File: src/rtl/sad_pkg.sv
// Shared types and constants for the parametrised SAD/SSD engine.
package sad_pkg;

  typedef enum logic [2:0] {
    S_IDLE,
    S_READ,
    S_DRAIN,
    S_WRITE,
    S_DONE
  } sad_state_e;

  localparam logic MODE_SAD = 1'b0;
  localparam logic MODE_SSD = 1'b1;

  localparam int DEF_D_WIDTH   = 8;
  localparam int DEF_ACC_WIDTH = 32;

  // Ceiling log2, never below 1 so degenerate counters keep a legal width.
  function automatic int clog2(input int v);
    int r;
    r = 1;
    while ((1 << r) < v) r++;
    return r;
  endfunction

endpackage

File: src/rtl/sad_engine_param_if.sv
// Operand (A/B) and result (C) SRAM port bundle of the SAD engine.
interface sad_engine_param_if #(
  parameter int A_WIDTH   = 13,
  parameter int C_WIDTH   = 7,
  parameter int DATA_W    = 32,
  parameter int ACC_WIDTH = 32
);
  logic [A_WIDTH-1:0]   A_Addr;
  logic [A_WIDTH-1:0]   B_Addr;
  logic [DATA_W-1:0]    A_Data;
  logic [DATA_W-1:0]    B_Data;
  logic                 I_RW;
  logic                 I_En;
  logic [C_WIDTH-1:0]   C_Addr;
  logic [ACC_WIDTH-1:0] C_Data;
  logic                 O_RW;
  logic                 O_En;

  modport master (
    output A_Addr, B_Addr, I_RW, I_En, C_Addr, C_Data, O_RW, O_En,
    input  A_Data, B_Data
  );

  modport slave (
    input  A_Addr, B_Addr, I_RW, I_En, C_Addr, C_Data, O_RW, O_En,
    output A_Data, B_Data
  );
endinterface

File: src/rtl/sad_lane_reduce.sv
// Combinational per-lane |a-b| or (a-b)^2, summed over all lanes at full width.
module sad_lane_reduce
  import sad_pkg::*;
#(
  parameter int D_WIDTH = DEF_D_WIDTH,
  parameter int LANES   = 4,
  parameter int SUM_W   = 2 * D_WIDTH + clog2(LANES) + 1
) (
  input  logic [LANES*D_WIDTH-1:0] a_i,
  input  logic [LANES*D_WIDTH-1:0] b_i,
  input  logic                     mode_i,
  output logic [SUM_W-1:0]         sum_o
);
  localparam int M_W = 2 * D_WIDTH;

  logic [M_W-1:0] metric [LANES];

  for (genvar j = 0; j < LANES; j++) begin : g_lane
    logic [D_WIDTH-1:0] a_l;
    logic [D_WIDTH-1:0] b_l;
    logic [D_WIDTH-1:0] absd;
    assign a_l  = a_i[j*D_WIDTH +: D_WIDTH];
    assign b_l  = b_i[j*D_WIDTH +: D_WIDTH];
    assign absd = (a_l >= b_l) ? (a_l - b_l) : (b_l - a_l);
    // |a-b|^2 equals (a-b)^2 and keeps the multiplier unsigned.
    assign metric[j] = (mode_i == MODE_SSD) ? (M_W'(absd) * M_W'(absd)) : M_W'(absd);
  end

  always_comb begin
    sum_o = '0;
    for (int j = 0; j < LANES; j++) begin
      sum_o = sum_o + SUM_W'(metric[j]);
    end
  end
endmodule

File: src/rtl/sad_engine_param.sv
// Block SAD/SSD engine: streams R operand words per block, writes one saturated
// result per block; R+2 cycles per block, no backpressure (fixed-latency SRAMs).
module sad_engine_param
  import sad_pkg::*;
#(
  parameter int D_WIDTH    = DEF_D_WIDTH,
  parameter int LANES      = 4,
  parameter int BLK_PIXELS = 256,
  parameter int NUM_BLKS   = 128,
  parameter int ACC_WIDTH  = DEF_ACC_WIDTH
) (
  input  logic                Clk,
  input  logic                Rst,
  input  logic                Go,
  input  logic                Mode,
  output logic                Busy,
  output logic                Done,
  output logic                Sat,
  sad_engine_param_if.master  mem
);
  localparam int R       = BLK_PIXELS / LANES;
  localparam int A_WIDTH = clog2(NUM_BLKS * R);
  localparam int C_WIDTH = clog2(NUM_BLKS);
  localparam int W_WIDTH = clog2(R);
  localparam int SUM_W   = 2 * D_WIDTH + clog2(LANES) + 1;
  localparam int EXT_W   = ((ACC_WIDTH > SUM_W) ? ACC_WIDTH : SUM_W) + 1;

  sad_state_e           state_q, state_d;
  logic [W_WIDTH-1:0]   word_q, word_d;
  logic [C_WIDTH-1:0]   blk_q, blk_d;
  logic [A_WIDTH-1:0]   addr_q, addr_d;
  logic [ACC_WIDTH-1:0] acc_q, acc_d;
  logic                 mode_q, mode_d;
  logic                 sat_q, sat_d;
  logic                 vld_q;
  logic [SUM_W-1:0]     lane_sum;
  logic [EXT_W-1:0]     acc_ext;

  sad_lane_reduce #(
    .D_WIDTH (D_WIDTH),
    .LANES   (LANES),
    .SUM_W   (SUM_W)
  ) u_reduce (
    .a_i    (mem.A_Data),
    .b_i    (mem.B_Data),
    .mode_i (mode_q),
    .sum_o  (lane_sum)
  );

  assign acc_ext = EXT_W'(acc_q) + EXT_W'(lane_sum);

  always_comb begin
    state_d = state_q;
    word_d  = word_q;
    blk_d   = blk_q;
    addr_d  = addr_q;
    acc_d   = acc_q;
    mode_d  = mode_q;
    sat_d   = sat_q;

    // Read data lands one cycle after the address, tracked by vld_q.
    if (vld_q) begin
      if (|acc_ext[EXT_W-1:ACC_WIDTH]) begin
        acc_d = '1;
        sat_d = 1'b1;
      end else begin
        acc_d = acc_ext[ACC_WIDTH-1:0];
      end
    end

    case (state_q)
      S_IDLE, S_DONE: begin
        if (Go) begin
          state_d = S_READ;
          mode_d  = Mode;
          blk_d   = '0;
          word_d  = '0;
          addr_d  = '0;
          acc_d   = '0;
          sat_d   = 1'b0;
        end
      end
      S_READ: begin
        if (word_q == W_WIDTH'(R - 1)) begin
          state_d = S_DRAIN;
        end else begin
          word_d = word_q + W_WIDTH'(1);
          addr_d = addr_q + A_WIDTH'(1);
        end
      end
      S_DRAIN: state_d = S_WRITE;
      S_WRITE: begin
        if (blk_q == C_WIDTH'(NUM_BLKS - 1)) begin
          state_d = S_DONE;
        end else begin
          state_d = S_READ;
          blk_d   = blk_q + C_WIDTH'(1);
          word_d  = '0;
          addr_d  = addr_q + A_WIDTH'(1);
          acc_d   = '0;
        end
      end
      default: state_d = S_IDLE;
    endcase
  end

  always_ff @(posedge Clk or negedge Rst) begin
    if (!Rst) begin
      state_q <= S_IDLE;
      word_q  <= '0;
      blk_q   <= '0;
      addr_q  <= '0;
      acc_q   <= '0;
      mode_q  <= MODE_SAD;
      sat_q   <= 1'b0;
      vld_q   <= 1'b0;
    end else begin
      state_q <= state_d;
      word_q  <= word_d;
      blk_q   <= blk_d;
      addr_q  <= addr_d;
      acc_q   <= acc_d;
      mode_q  <= mode_d;
      sat_q   <= sat_d;
      vld_q   <= (state_q == S_READ);
    end
  end

  assign mem.I_En   = (state_q == S_READ);
  assign mem.I_RW   = 1'b0;
  assign mem.A_Addr = addr_q;
  assign mem.B_Addr = addr_q;
  assign mem.O_En   = (state_q == S_WRITE);
  assign mem.O_RW   = (state_q == S_WRITE);
  assign mem.C_Addr = blk_q;
  assign mem.C_Data = acc_q;

  assign Busy = (state_q == S_READ) || (state_q == S_DRAIN) || (state_q == S_WRITE);
  assign Done = (state_q == S_DONE);
  assign Sat  = sat_q;
endmodule

File: src/flat_wrapper.sv
// flat-port wrapper written by rule: the top's interface ports become plain ports
module sad_engine_param_flat import sad_pkg::*;
#(
  parameter int D_WIDTH    = DEF_D_WIDTH,
  parameter int LANES      = 4,
  parameter int BLK_PIXELS = 256,
  parameter int NUM_BLKS   = 128,
  parameter int ACC_WIDTH  = DEF_ACC_WIDTH
)
  (Clk, Rst, Go, Mode, Busy, Done, Sat, mem_A_Addr, mem_B_Addr, mem_I_RW, mem_I_En, mem_C_Addr, mem_C_Data, mem_O_RW, mem_O_En, mem_A_Data, mem_B_Data);
  sad_engine_param_if #(.A_WIDTH(13), .C_WIDTH(7), .DATA_W(32), .ACC_WIDTH(ACC_WIDTH)) mem_i ();
  input  logic Clk;
  input  logic Rst;
  input  logic Go;
  input  logic Mode;
  output logic Busy;
  output logic Done;
  output logic Sat;
  output wire logic [$bits(mem_i.A_Addr)-1:0] mem_A_Addr;
  output wire logic [$bits(mem_i.B_Addr)-1:0] mem_B_Addr;
  output wire logic [$bits(mem_i.I_RW)-1:0] mem_I_RW;
  output wire logic [$bits(mem_i.I_En)-1:0] mem_I_En;
  output wire logic [$bits(mem_i.C_Addr)-1:0] mem_C_Addr;
  output wire logic [$bits(mem_i.C_Data)-1:0] mem_C_Data;
  output wire logic [$bits(mem_i.O_RW)-1:0] mem_O_RW;
  output wire logic [$bits(mem_i.O_En)-1:0] mem_O_En;
  input wire logic [$bits(mem_i.A_Data)-1:0] mem_A_Data;
  input wire logic [$bits(mem_i.B_Data)-1:0] mem_B_Data;
  assign mem_A_Addr = mem_i.A_Addr;
  assign mem_B_Addr = mem_i.B_Addr;
  assign mem_I_RW = mem_i.I_RW;
  assign mem_I_En = mem_i.I_En;
  assign mem_C_Addr = mem_i.C_Addr;
  assign mem_C_Data = mem_i.C_Data;
  assign mem_O_RW = mem_i.O_RW;
  assign mem_O_En = mem_i.O_En;
  assign mem_i.A_Data = mem_A_Data;
  assign mem_i.B_Data = mem_B_Data;
  sad_engine_param #(.D_WIDTH(D_WIDTH), .LANES(LANES), .BLK_PIXELS(BLK_PIXELS), .NUM_BLKS(NUM_BLKS), .ACC_WIDTH(ACC_WIDTH)) u_core (.Clk(Clk), .Rst(Rst), .Go(Go), .Mode(Mode), .Busy(Busy), .Done(Done), .Sat(Sat), .mem(mem_i));
endmodule
File: config.mk
export PLATFORM = asap7
export DESIGN_NAME = sad_engine_param_flat
export DESIGN_NICKNAME = d
export VERILOG_FILES = /design/src/rtl/sad_pkg.sv /design/src/rtl/sad_engine_param_if.sv /design/src/rtl/sad_lane_reduce.sv /design/src/rtl/sad_engine_param.sv /design/src/flat_wrapper.sv
export SDC_FILE = /design/constraint.sdc
export NUM_CORES = 1
export LEC_CHECK = 0
export ABC_AREA = 1
export ABC_CLOCK_PERIOD_IN_PS = 1740
export BUFFER_PORTS_ARGS = -buffer_cell BUFx2_ASAP7_75t_R
export CAP_MARGIN = 20
export CORE_UTILIZATION = 40
export CORNER = TC
export CTS_BUF_LIST = BUFx4_ASAP7_75t_R
export CTS_CLUSTER_DIAMETER = 15
export CTS_CLUSTER_SIZE = 20
export DETAILED_ROUTE_END_ITERATION = 16
export PLACE_DENSITY = 0.58
export SLEW_MARGIN = 20
export SYNTH_ARGS = -nofsm -noshare
export SYNTH_HDL_FRONTEND = slang
export SYNTH_HIERARCHICAL = 1
export SYNTH_MINIMUM_KEEP_SIZE = 0
export SYNTH_SLANG_ARGS = --single-unit
File: constraint.sdc
# times in ps, capacitances in fF
create_clock -name Clk -period 1740 [get_ports Clk]
set_clock_uncertainty 20 [all_clocks]
set_input_delay 261 -clock Clk [delete_from_list [all_inputs] [get_ports Clk]]
set_output_delay 261 -clock Clk [all_outputs]
set_load 2 [all_outputs]
# ---- After elaboration in Yosys (flattened, before gate mapping)
# Cells that the tools add are included.
dict set report word_totals {
  ff_bits 64
  wordCells 83
}
dict set report op_classes {
  addsub 15
  n_mul 4
  magnitude_cmp 4
  eq_ne 10
  muxes 32
  n_reduce_logical 10
}
# operator count
set ops {}
lappend ops {{32-bit two-way mux} 4}
lappend ops {{8-bit by 8-bit multiplier with 16-bit output} 4}
lappend ops {{16-bit two-way mux} 4}
lappend ops {{32-bit one-hot mux with 2 select lines} 1}
lappend ops {{8-bit subtractor} 8}
lappend ops {{13-bit two-way mux} 3}
lappend ops {{13-bit one-hot mux with 3 select lines} 1}
lappend ops {{32-bit by 19-bit adder with 33-bit output} 1}
lappend ops {{8-bit greater-or-equal comparator} 4}
lappend ops {{8-bit two-way mux} 4}
lappend ops {{19-bit by 16-bit adder with 19-bit output} 1}
lappend ops {{17-bit by 16-bit adder with 18-bit output} 1}
lappend ops {{6-bit two-way mux} 3}
lappend ops {{6-bit one-hot mux with 3 select lines} 1}
lappend ops {{16-bit by 16-bit adder with 17-bit output} 1}
lappend ops {{7-bit two-way mux} 2}
lappend ops {{7-bit one-hot mux with 2 select lines} 1}
lappend ops {{13-bit by 1-bit adder with 13-bit output (second input constant)} 1}
lappend ops {{3-bit one-hot mux with 4 select lines} 1}
lappend ops {{3-bit two-way mux} 3}
lappend ops {{7-bit by 1-bit adder with 7-bit output (second input constant)} 1}
lappend ops {{7-bit == test (second input constant)} 1}
lappend ops {{6-bit by 1-bit adder with 6-bit output (second input constant)} 1}
lappend ops {{3-bit by 2-bit == test with 1-bit output (second input constant)} 2}
lappend ops {{14 further kinds} 21}

# ---- Depth between registers and ports, before layout
# Gate-level depths: netlist of the first run.
dict set report depth {
  ltp_word 12
  ltp_mapped 55
}

# ---- Modules after synthesis
# Netlist of the first run, hierarchy kept.
# module instances cells_each area_per_inst_um2 seq_area_each_um2
set by_module_without_submodules {}
lappend by_module_without_submodules {sad_lane_reduce 1 1522 150.626 0.000}
lappend by_module_without_submodules {sad_engine_param 1 613 75.831 24.261}

# ---- Worst setup path before layout of the first run
# OpenSTA, ideal clock, no wires.
dict set report synth_path {
  path_kind {input port to flip-flop}
  from {in mem_A_Data[0]}
  to {reg u_core.acc_q[10], in the netlist u_core/mem.C_Data[10]}
  setup_ps 8.7
  arrival_ps 1667.2
  path_slack_ps 44.1
  path_stages 50
  n_path_buf 3
  path_cell_list {INVx1 AND2x2 FAx1 INVx1 OA21x2 OR3x1 NAND2x1 INVx1 AO21x1 AO221x1 XOR2x2 BUFx2 NAND2x1 XOR2x2 XOR2x2 FAx1 INVx1 FAx1 (+14 left out) AOI211x1 XOR2x2 OR2x2 AND2x2 NAND2x1 OAI21x1 XOR2x2 XNOR2x2 AND2x2 INVx1 NOR2x1 NAND2x1 AOI21x1 OAI21x1 AND3x1 BUFx6f BUFx6f AOI21x1}
}
dict set report synth_via {
  elab_chain_cells 12
  word_cells_on_any_way 15
  classes_between {add/sub (6); mul (1); order compare (1); mux (7)}
}
# item line
set synth_rtl {}
lappend synth_rtl {{start, declared} flat_wrapper.sv:27} ;# input wire logic [$bits(mem_i.A_Data)-1:0] mem_A_Data;
lappend synth_rtl {{8-bit subtractor / 8-bit greater-or-equal comparator (equally long branches)} sad_lane_reduce.sv:24} ;# assign absd = (a_l >= b_l) ? (a_l - b_l) : (b_l - a_l);
lappend synth_rtl {{8-bit two-way mux *} sad_lane_reduce.sv:24}
lappend synth_rtl {{8-bit by 8-bit multiplier with 16-bit output} sad_lane_reduce.sv:26} ;# assign metric[j] = (mode_i == MODE_SSD) ? (M_W'(absd) * M_W'(absd)) : M_W'(absd);
lappend synth_rtl {{16-bit two-way mux *} sad_lane_reduce.sv:26}
lappend synth_rtl {{16-bit by 16-bit adder with 17-bit output *} sad_lane_reduce.sv:32} ;# sum_o = sum_o + SUM_W'(metric[j]);
lappend synth_rtl {{17-bit by 16-bit adder with 18-bit output *} sad_lane_reduce.sv:32}
lappend synth_rtl {{19-bit by 16-bit adder with 19-bit output *} sad_lane_reduce.sv:32}
lappend synth_rtl {{net u_core.lane_sum[15]} sad_engine_param.sv:36} ;# logic [SUM_W-1:0] lane_sum;
lappend synth_rtl {{32-bit by 19-bit adder with 33-bit output *} sad_engine_param.sv:50} ;# assign acc_ext = EXT_W'(acc_q) + EXT_W'(lane_sum);
lappend synth_rtl {{32-bit two-way mux *} sad_engine_param.sv:63} ;# if (|acc_ext[EXT_W-1:ACC_WIDTH]) begin
lappend synth_rtl {{32-bit two-way mux *} sad_engine_param.sv:62} ;# if (vld_q) begin
lappend synth_rtl {{32-bit two-way mux, on equally long branches} {sad_engine_param.sv:93, sad_engine_param.sv:73}}
lappend synth_rtl {{32-bit one-hot mux with 2 select lines *} sad_engine_param.sv:71} ;# case (state_q)
lappend synth_rtl {{net u_core.acc_d[10]} sad_engine_param.sv:32} ;# logic [ACC_WIDTH-1:0] acc_q, acc_d;
lappend synth_rtl {{end signal, assigned} sad_engine_param.sv:113} ;# acc_q <= '0;
lappend synth_rtl {{end signal, assigned} sad_engine_param.sv:122} ;# acc_q <= acc_d;
lappend synth_rtl {{end, declared} sad_engine_param.sv:32}
# Mark *: on every way through the listed nets, which the timed path passes. The rest lies on a longest branch.
# A chain may end at the register's enable or synchronous reset.

# ---- Worst setup path in the final report of the first run
dict set report layout_path {
  from {in mem_A_Data[16]}
  to {reg u_core.acc_q[19], in the netlist u_core/mem.C_Data[19]}
}
dict set report layout_via {
  elab_chain_cells 11
  word_cells_on_any_way 14
  classes_between {add/sub (5); mul (1); order compare (1); mux (7)}
}
# item line
set layout_rtl {}
lappend layout_rtl {{8-bit subtractor / 8-bit greater-or-equal comparator (equally long branches)} sad_lane_reduce.sv:24}
lappend layout_rtl {{8-bit two-way mux *} sad_lane_reduce.sv:24}
lappend layout_rtl {{8-bit by 8-bit multiplier with 16-bit output} sad_lane_reduce.sv:26}
lappend layout_rtl {{16-bit two-way mux *} sad_lane_reduce.sv:26}
lappend layout_rtl {{17-bit by 16-bit adder with 18-bit output *} sad_lane_reduce.sv:32}
lappend layout_rtl {{19-bit by 16-bit adder with 19-bit output *} sad_lane_reduce.sv:32}
lappend layout_rtl {{net u_core.lane_sum[16]} sad_engine_param.sv:36}
lappend layout_rtl {{32-bit by 19-bit adder with 33-bit output *} sad_engine_param.sv:50}
lappend layout_rtl {{32-bit two-way mux *} sad_engine_param.sv:63}
lappend layout_rtl {{32-bit two-way mux *} sad_engine_param.sv:62}
lappend layout_rtl {{32-bit two-way mux, on equally long branches} {sad_engine_param.sv:93, sad_engine_param.sv:73}}
lappend layout_rtl {{32-bit one-hot mux with 2 select lines *} sad_engine_param.sv:71}
lappend layout_rtl {{net u_core.acc_d[19]} sad_engine_param.sv:32}
# Marked as above.

==> results of run 1 <==
-- synth_stat cells, types with 18 or more instances --
master	n	area share, %
INVx1	391	7.6
NOR2x1	289	11
AND2x2	168	6.5
AO21x1	167	6.5
NAND2x1	161	6.2
XOR2x2	142	10
AOI21x1	127	6.5
OAI21x1	106	5.5
FAx1	89	8.0
OA21x2	81	3.7
DFFASRHQNx1	64	11
XNOR2x2	51	3.6
AND3x1	44	1.7
BUFx2	40	1.3
INVx2	25	0.64
AO32x1	23	1.2
NOR2x2	21	1.4
OR3x1	18	0.70
-- cell families after synthesis --
kind of cell / after synthesis
compound gates: 536
fa+ha+maj: 101
buf+inv: 478
other cells: 3
flops: 64
xor+xnor: 197
simple gates: 756
-- flip-flops by register name, indices dropped and copies added (netlist names) --
signal and count:
u_core/word_q 6, u_core/vld_q 1, u_core/mem.A_Addr 13, u_core/Sat 1, u_core/state_q 3, u_core/mem.C_Data 32, u_core/mode_q 1, u_core/mem.C_Addr 7
-- routing by layer --
layer  up-vias  global-route usage [%]
M2        9164                    19.4
M7           -                       0
M6           0                       0
M4          88                   0.913
M5           0                    1.61
M3         602                    17.7
M1        6765                       -
-- path summary, 6_finish.rpt --
check                                         to  slack [ps]  cells past startpoint            startpoint
max in group asynchronous  u_core/mem.C_Data[28]        1427                      2                   Rst
setup reg to reg           u_core/mem.C_Data[19]         481                     38         u_core/mode_q
hold / removal              u_core/mem.A_Addr[8]          36                      1  u_core/mem.A_Addr[8]
min in group asynchronous   u_core/mem.A_Addr[0]         221                      2                   Rst
hold reg to reg             u_core/mem.A_Addr[8]          36                      1  u_core/mem.A_Addr[8]
setup / recovery           u_core/mem.C_Data[19]          68                     50        mem_A_Data[16]
-- metrics by stage --
stage	std cells	utilization [%]	hold WS (ps)	TNS (ps)
detailed placement	2470	43.2	36.8	-5.67
floorplan	2198	-	34.8	0
global placement	2470	43.2	36.1	0
global route	2487	43.4	36.9	0
finish	2487	43.4	35.6	0
CTS	2486	43.4	36.0	0
-- area by class of cell --
class,count,area (um2)
clock inverter,6,0.437
fill,3028,316
timing repair buffer,153,11.4
tie,66,2.89
multi-input combinational,1590,178
inverter,424,19.2
clock buffer,10,1.02
sequential,64,24.3
tap,174,5.07
-- critical path, delay by kind of cell --
| kind | cells | cell delay, ps |
|---|---|---|
| xor+xnor | 5 | 199 |
| buf+inv | 10 | 170 |
| fa+ha+maj | 6 | 302 |
| compound gates | 13 | 334 |
| simple gates | 16 | 413 |
-- timing repair --
action | in CTS | in global routing
gates resized for setup | 0 | 0
setup endpoints to repair | 0 | 18
hold buffers | 0 | 0
setup buffers | 0 | 1
==> impl_results.md, run 1 <==
- Netlist cell types: 45
- Via density: 6.68
- Vias post-DR: 16,619
- WL/cell: 1.79 um
- Ys flop type: DFFASRHQNx1
- Simple-gate area share of the yosys netlist: 30.7%
- Ys Warns: 34
- Highest-count cells in the layout ignoring fill and taps: INVx1 (390), NOR2x1 (289), AND2x2 (168), AO21x1 (167), NAND2x1 (161)
- Largest family of logic cells by synthesized area: simple AND/OR/NAND/NOR gates
- Die width: 25.8 um
- M4 WL post-DR: 226 um
- Core Area: 558 um2
- Post-synthesis cell area: 226 um2
- CTS tree: built
- Final min period: 1672 ps
- GP Congestion: 0.582
- Area of the die: 665 um2
- Syn Area/Cell: 0.106 um2
- Site row count: 87
- M3 routed wirelength: 2.33 mm
- Slew @ Worst Pin: 244 ps
- Fin area: 242 um2
- Crit Path Category: in2reg
- Initial Util: 40.6%
- Largest net degree at the start of global routing: 65
- Fin crit share: 96.1%
- Max Cap Viol: 0
- Final Max Tran Viols: 0
- Drt total wl: 4.44 mm
- Reg clk slew, reported paths: 22 ps
- Fraction of layout cells with a size suffix above 1: 31.0%
- Ys async rst share: 100%
- Vias in the first global route: 15,942
- Post-DRT Antenna Nets: 0
- #FFs+latches synth: 64
- Iter 0 DRT Violations: 235
- Total GRT Usage: 8.23%
- Critical Path Start Type: input port
- Status: finished clean
- Xor and xnor area share after synthesis: 14.0%
- Most common cell after layout, fill and taps aside: INVx1
- Sequential share of the synthesized area: 10.7%
- Arr. time, crit path: 1693 ps
- Critical Path RT: 1761 ps
- First drt pass iteration count: 4
- Final worst slack: 67.9 ps
- Area after DPL: 241 um2
- HPWL after DPL: 3.86 mm
- TritonCTS Buffers: 9
- Max transition margin: 23.7%
- Height of the die: 25.8 um
- Antenna Cells: 0
- Fin. Hold Viols: 0
- FMAX: 598 MHz
- Clock root cell: BUFx4
- Sink Count: 64
- Max layer used: M5
- H-tree Lvls: 3
- Drt drc: 0
- # port buffers: 138
- Area growth syn-to-layout: 7.08%
- CP endpoint kind: flop
- Slowest cell delay on critical path: 72 ps
- Top Ports: 140
- RSZ-0062 raised after global routing: false
- Worst Hold Class: reg2reg
- Clock Tree Buf Depth: 2
- Total gr overflow: 0
- Latest clock arrival within the worst-skew pair: 65 ps
- Fraction of the mapped netlist area in compound gates: 25.3%
- CP Max Fanout: 11
- First-pass GRT wire length: 7.46 mm
- M2 wire length: 1.79 mm
- NumNets Final: 2,465
- Final Setup Violations: 0
- Post-synthesis adder-cell area fraction: 8.72%
- Synth Instances: 2,135
- Most common cell on crit path: INVx1
- Slowest CP cell: FAx1
- DP Worst Slack: -2.55 ps
Power of run 1 is not shown: default switching activity piles up to over one toggle a cycle in this logic, so the estimate is an artifact.
==> run 2: changes to the inputs <==
--- a/config.mk
+++ b/config.mk
@@ -15,7 +15,7 @@
 export CTS_CLUSTER_DIAMETER = 15
 export CTS_CLUSTER_SIZE = 20
 export DETAILED_ROUTE_END_ITERATION = 16
-export PLACE_DENSITY = 0.58
+export PLACE_DENSITY = 0.71
 export SLEW_MARGIN = 20
 export SYNTH_ARGS = -nofsm -noshare
 export SYNTH_HDL_FRONTEND = slang
==> impl_results.md, run 2 (synthesis results as in run 1) <==
- Max transition margin: 25.4%
- R2R cell count: 38
- Sum of negative setup slack: 0 ps
- Crit Path Category: in2reg
- Hold Buf Count CTS: 0
- Initial Util: 40.6%
- First-pass GRT wire length: 7.32 mm
- RR Endpoint: u_core/mem.C_Data[22]
- Max Cap Viol: 0
- Highest-count cells in the layout ignoring fill and taps: INVx1 (390), NOR2x1 (289), AND2x2 (168), AO21x1 (167), NAND2x1 (161)
- Most common cell on crit path: INVx1
- Fin crit share: 96.1%
- Status: finished clean
- M2 wire length: 1.64 mm
- Worst Hold Class: reg2reg
- Slowest CP cell: FAx1
- Post-DRT Antenna Nets: 0
- Latest clock arrival within the worst-skew pair: 64 ps
- CTS tree: built
- Total gr overflow: 0
- Drt drc: 0
- NumNets Final: 2,467
- Area growth syn-to-layout: 7.18%
- CTS resizes: 0
- Core Area: 558 um2
- Worst Hold Launch: u_core/mem.A_Addr[8]
- Vias post-DR: 16,855
- Via density: 6.77
- Post-CTS Repair Setup Buffers: 0
- Arr. time, crit path: 1694 ps
- Worst Hold End: u_core/mem.A_Addr[8]
- Most common cell after layout, fill and taps aside: INVx1
- Die width: 25.8 um
- WHS: 35.8 ps
- Slowest cell delay on critical path: 72 ps
- Fraction of layout cells with a size suffix above 1: 31.1%
- HPWL after DPL: 3.79 mm
- CP endpoint kind: flop
- FMAX: 598 MHz
- M3 routed wirelength: 2.32 mm
- Height of the die: 25.8 um
- Slew @ Worst Pin: 239 ps
- WL/cell: 1.74 um
- Final min period: 1673 ps
- Top Ports: 140
- Final Max Tran Viols: 0
- Hold Crit Depth: 1
- Clock Tree Buf Depth: 2
- Site row count: 87
- Antenna Cells: 0
- Flop-to-flop setup slack: 459 ps
- Area of the die: 665 um2
- M4 WL post-DR: 277 um
- Critical Path RT: 1761 ps
- Sink Count: 64
- Reg clk slew, reported paths: 20 ps
- Clock root cell: BUFx4
- Largest net degree at the start of global routing: 65
- Fin. Hold Viols: 0
- Vias in the first global route: 16,238
- First drt pass iteration count: 4
- TritonCTS Buffers: 9
- GP Congestion: 0.577
- Fin util: 43.5%
- CP Max Fanout: 10
- H-tree Lvls: 3
- Critical Path Start Type: input port
- RSZ-0062 raised after global routing: false
- Total GRT Usage: 7.93%
- Max reg flops: 32
- Reg2reg start: u_core/mode_q
- Drt total wl: 4.34 mm
- Iter 0 DRT Violations: 268
- Final Setup Violations: 0
- # port buffers: 138
==> run 2: worst max path at each step <==
| stage | startpoint | to | slack (ps) | cells after the start |
|---|---|---|---|---|
| after floorplan | mem_A_Data[0] | u_core/mem.C_Data[10] | 44 | 50 |
| after global placement | mem_A_Data[3] | u_core/Sat | 6 | 49 |
| after detailed placement | mem_A_Data[3] | u_core/Sat | -16 | 49 |
| after CTS | mem_A_Data[3] | u_core/mem.C_Data[22] | 55 | 49 |
| after global routing | mem_A_Data[3] | u_core/mem.C_Data[22] | 4 | 51 |
| final | mem_A_Data[3] | u_core/mem.C_Data[22] | 67 | 51 |
==> run 2: cell type report <==
cell class	count	area, um2
multi-input combinational	1590	178
clock buffer	12	1.22
inverter	424	19.2
tap	174	5.07
clock inverter	4	0.277
fill	2855	315
tie	66	2.89
sequential	64	24.3
timing repair buffer	155	11.5
==> run 2: critical path: cells and delay by family <==
family,cells,cell delay (ps)
fa+ha+maj,5,239
buf+inv,11,230
simple gates,16,404
compound gates,12,277
xor+xnor,7,270
==> run 2: per-layer routing <==
layer / track usage, % / vias up / part of all wire, %
M5: 1.58 / 0 / 2.5
M7: 0 / - / 0
M2: 18.0 / 9300 / 38
M1: - / 6765 / -
M4: 0.918 / 91 / 6.4
M6: 0 / 0 / 0
M3: 17.6 / 699 / 53
==> run 2: metrics by stage <==
stage                     worst slack, ps  area, um2  instances
after global placement               6.00        241       2469
final                                67.3        243       2489
after global routing                 4.48        243       2489
after CTS                            55.3        242       2485
after floorplan                      44.1        229       2198
after detailed placement            -16.0        241       2469
Power of run 2 is left out for the same reason.
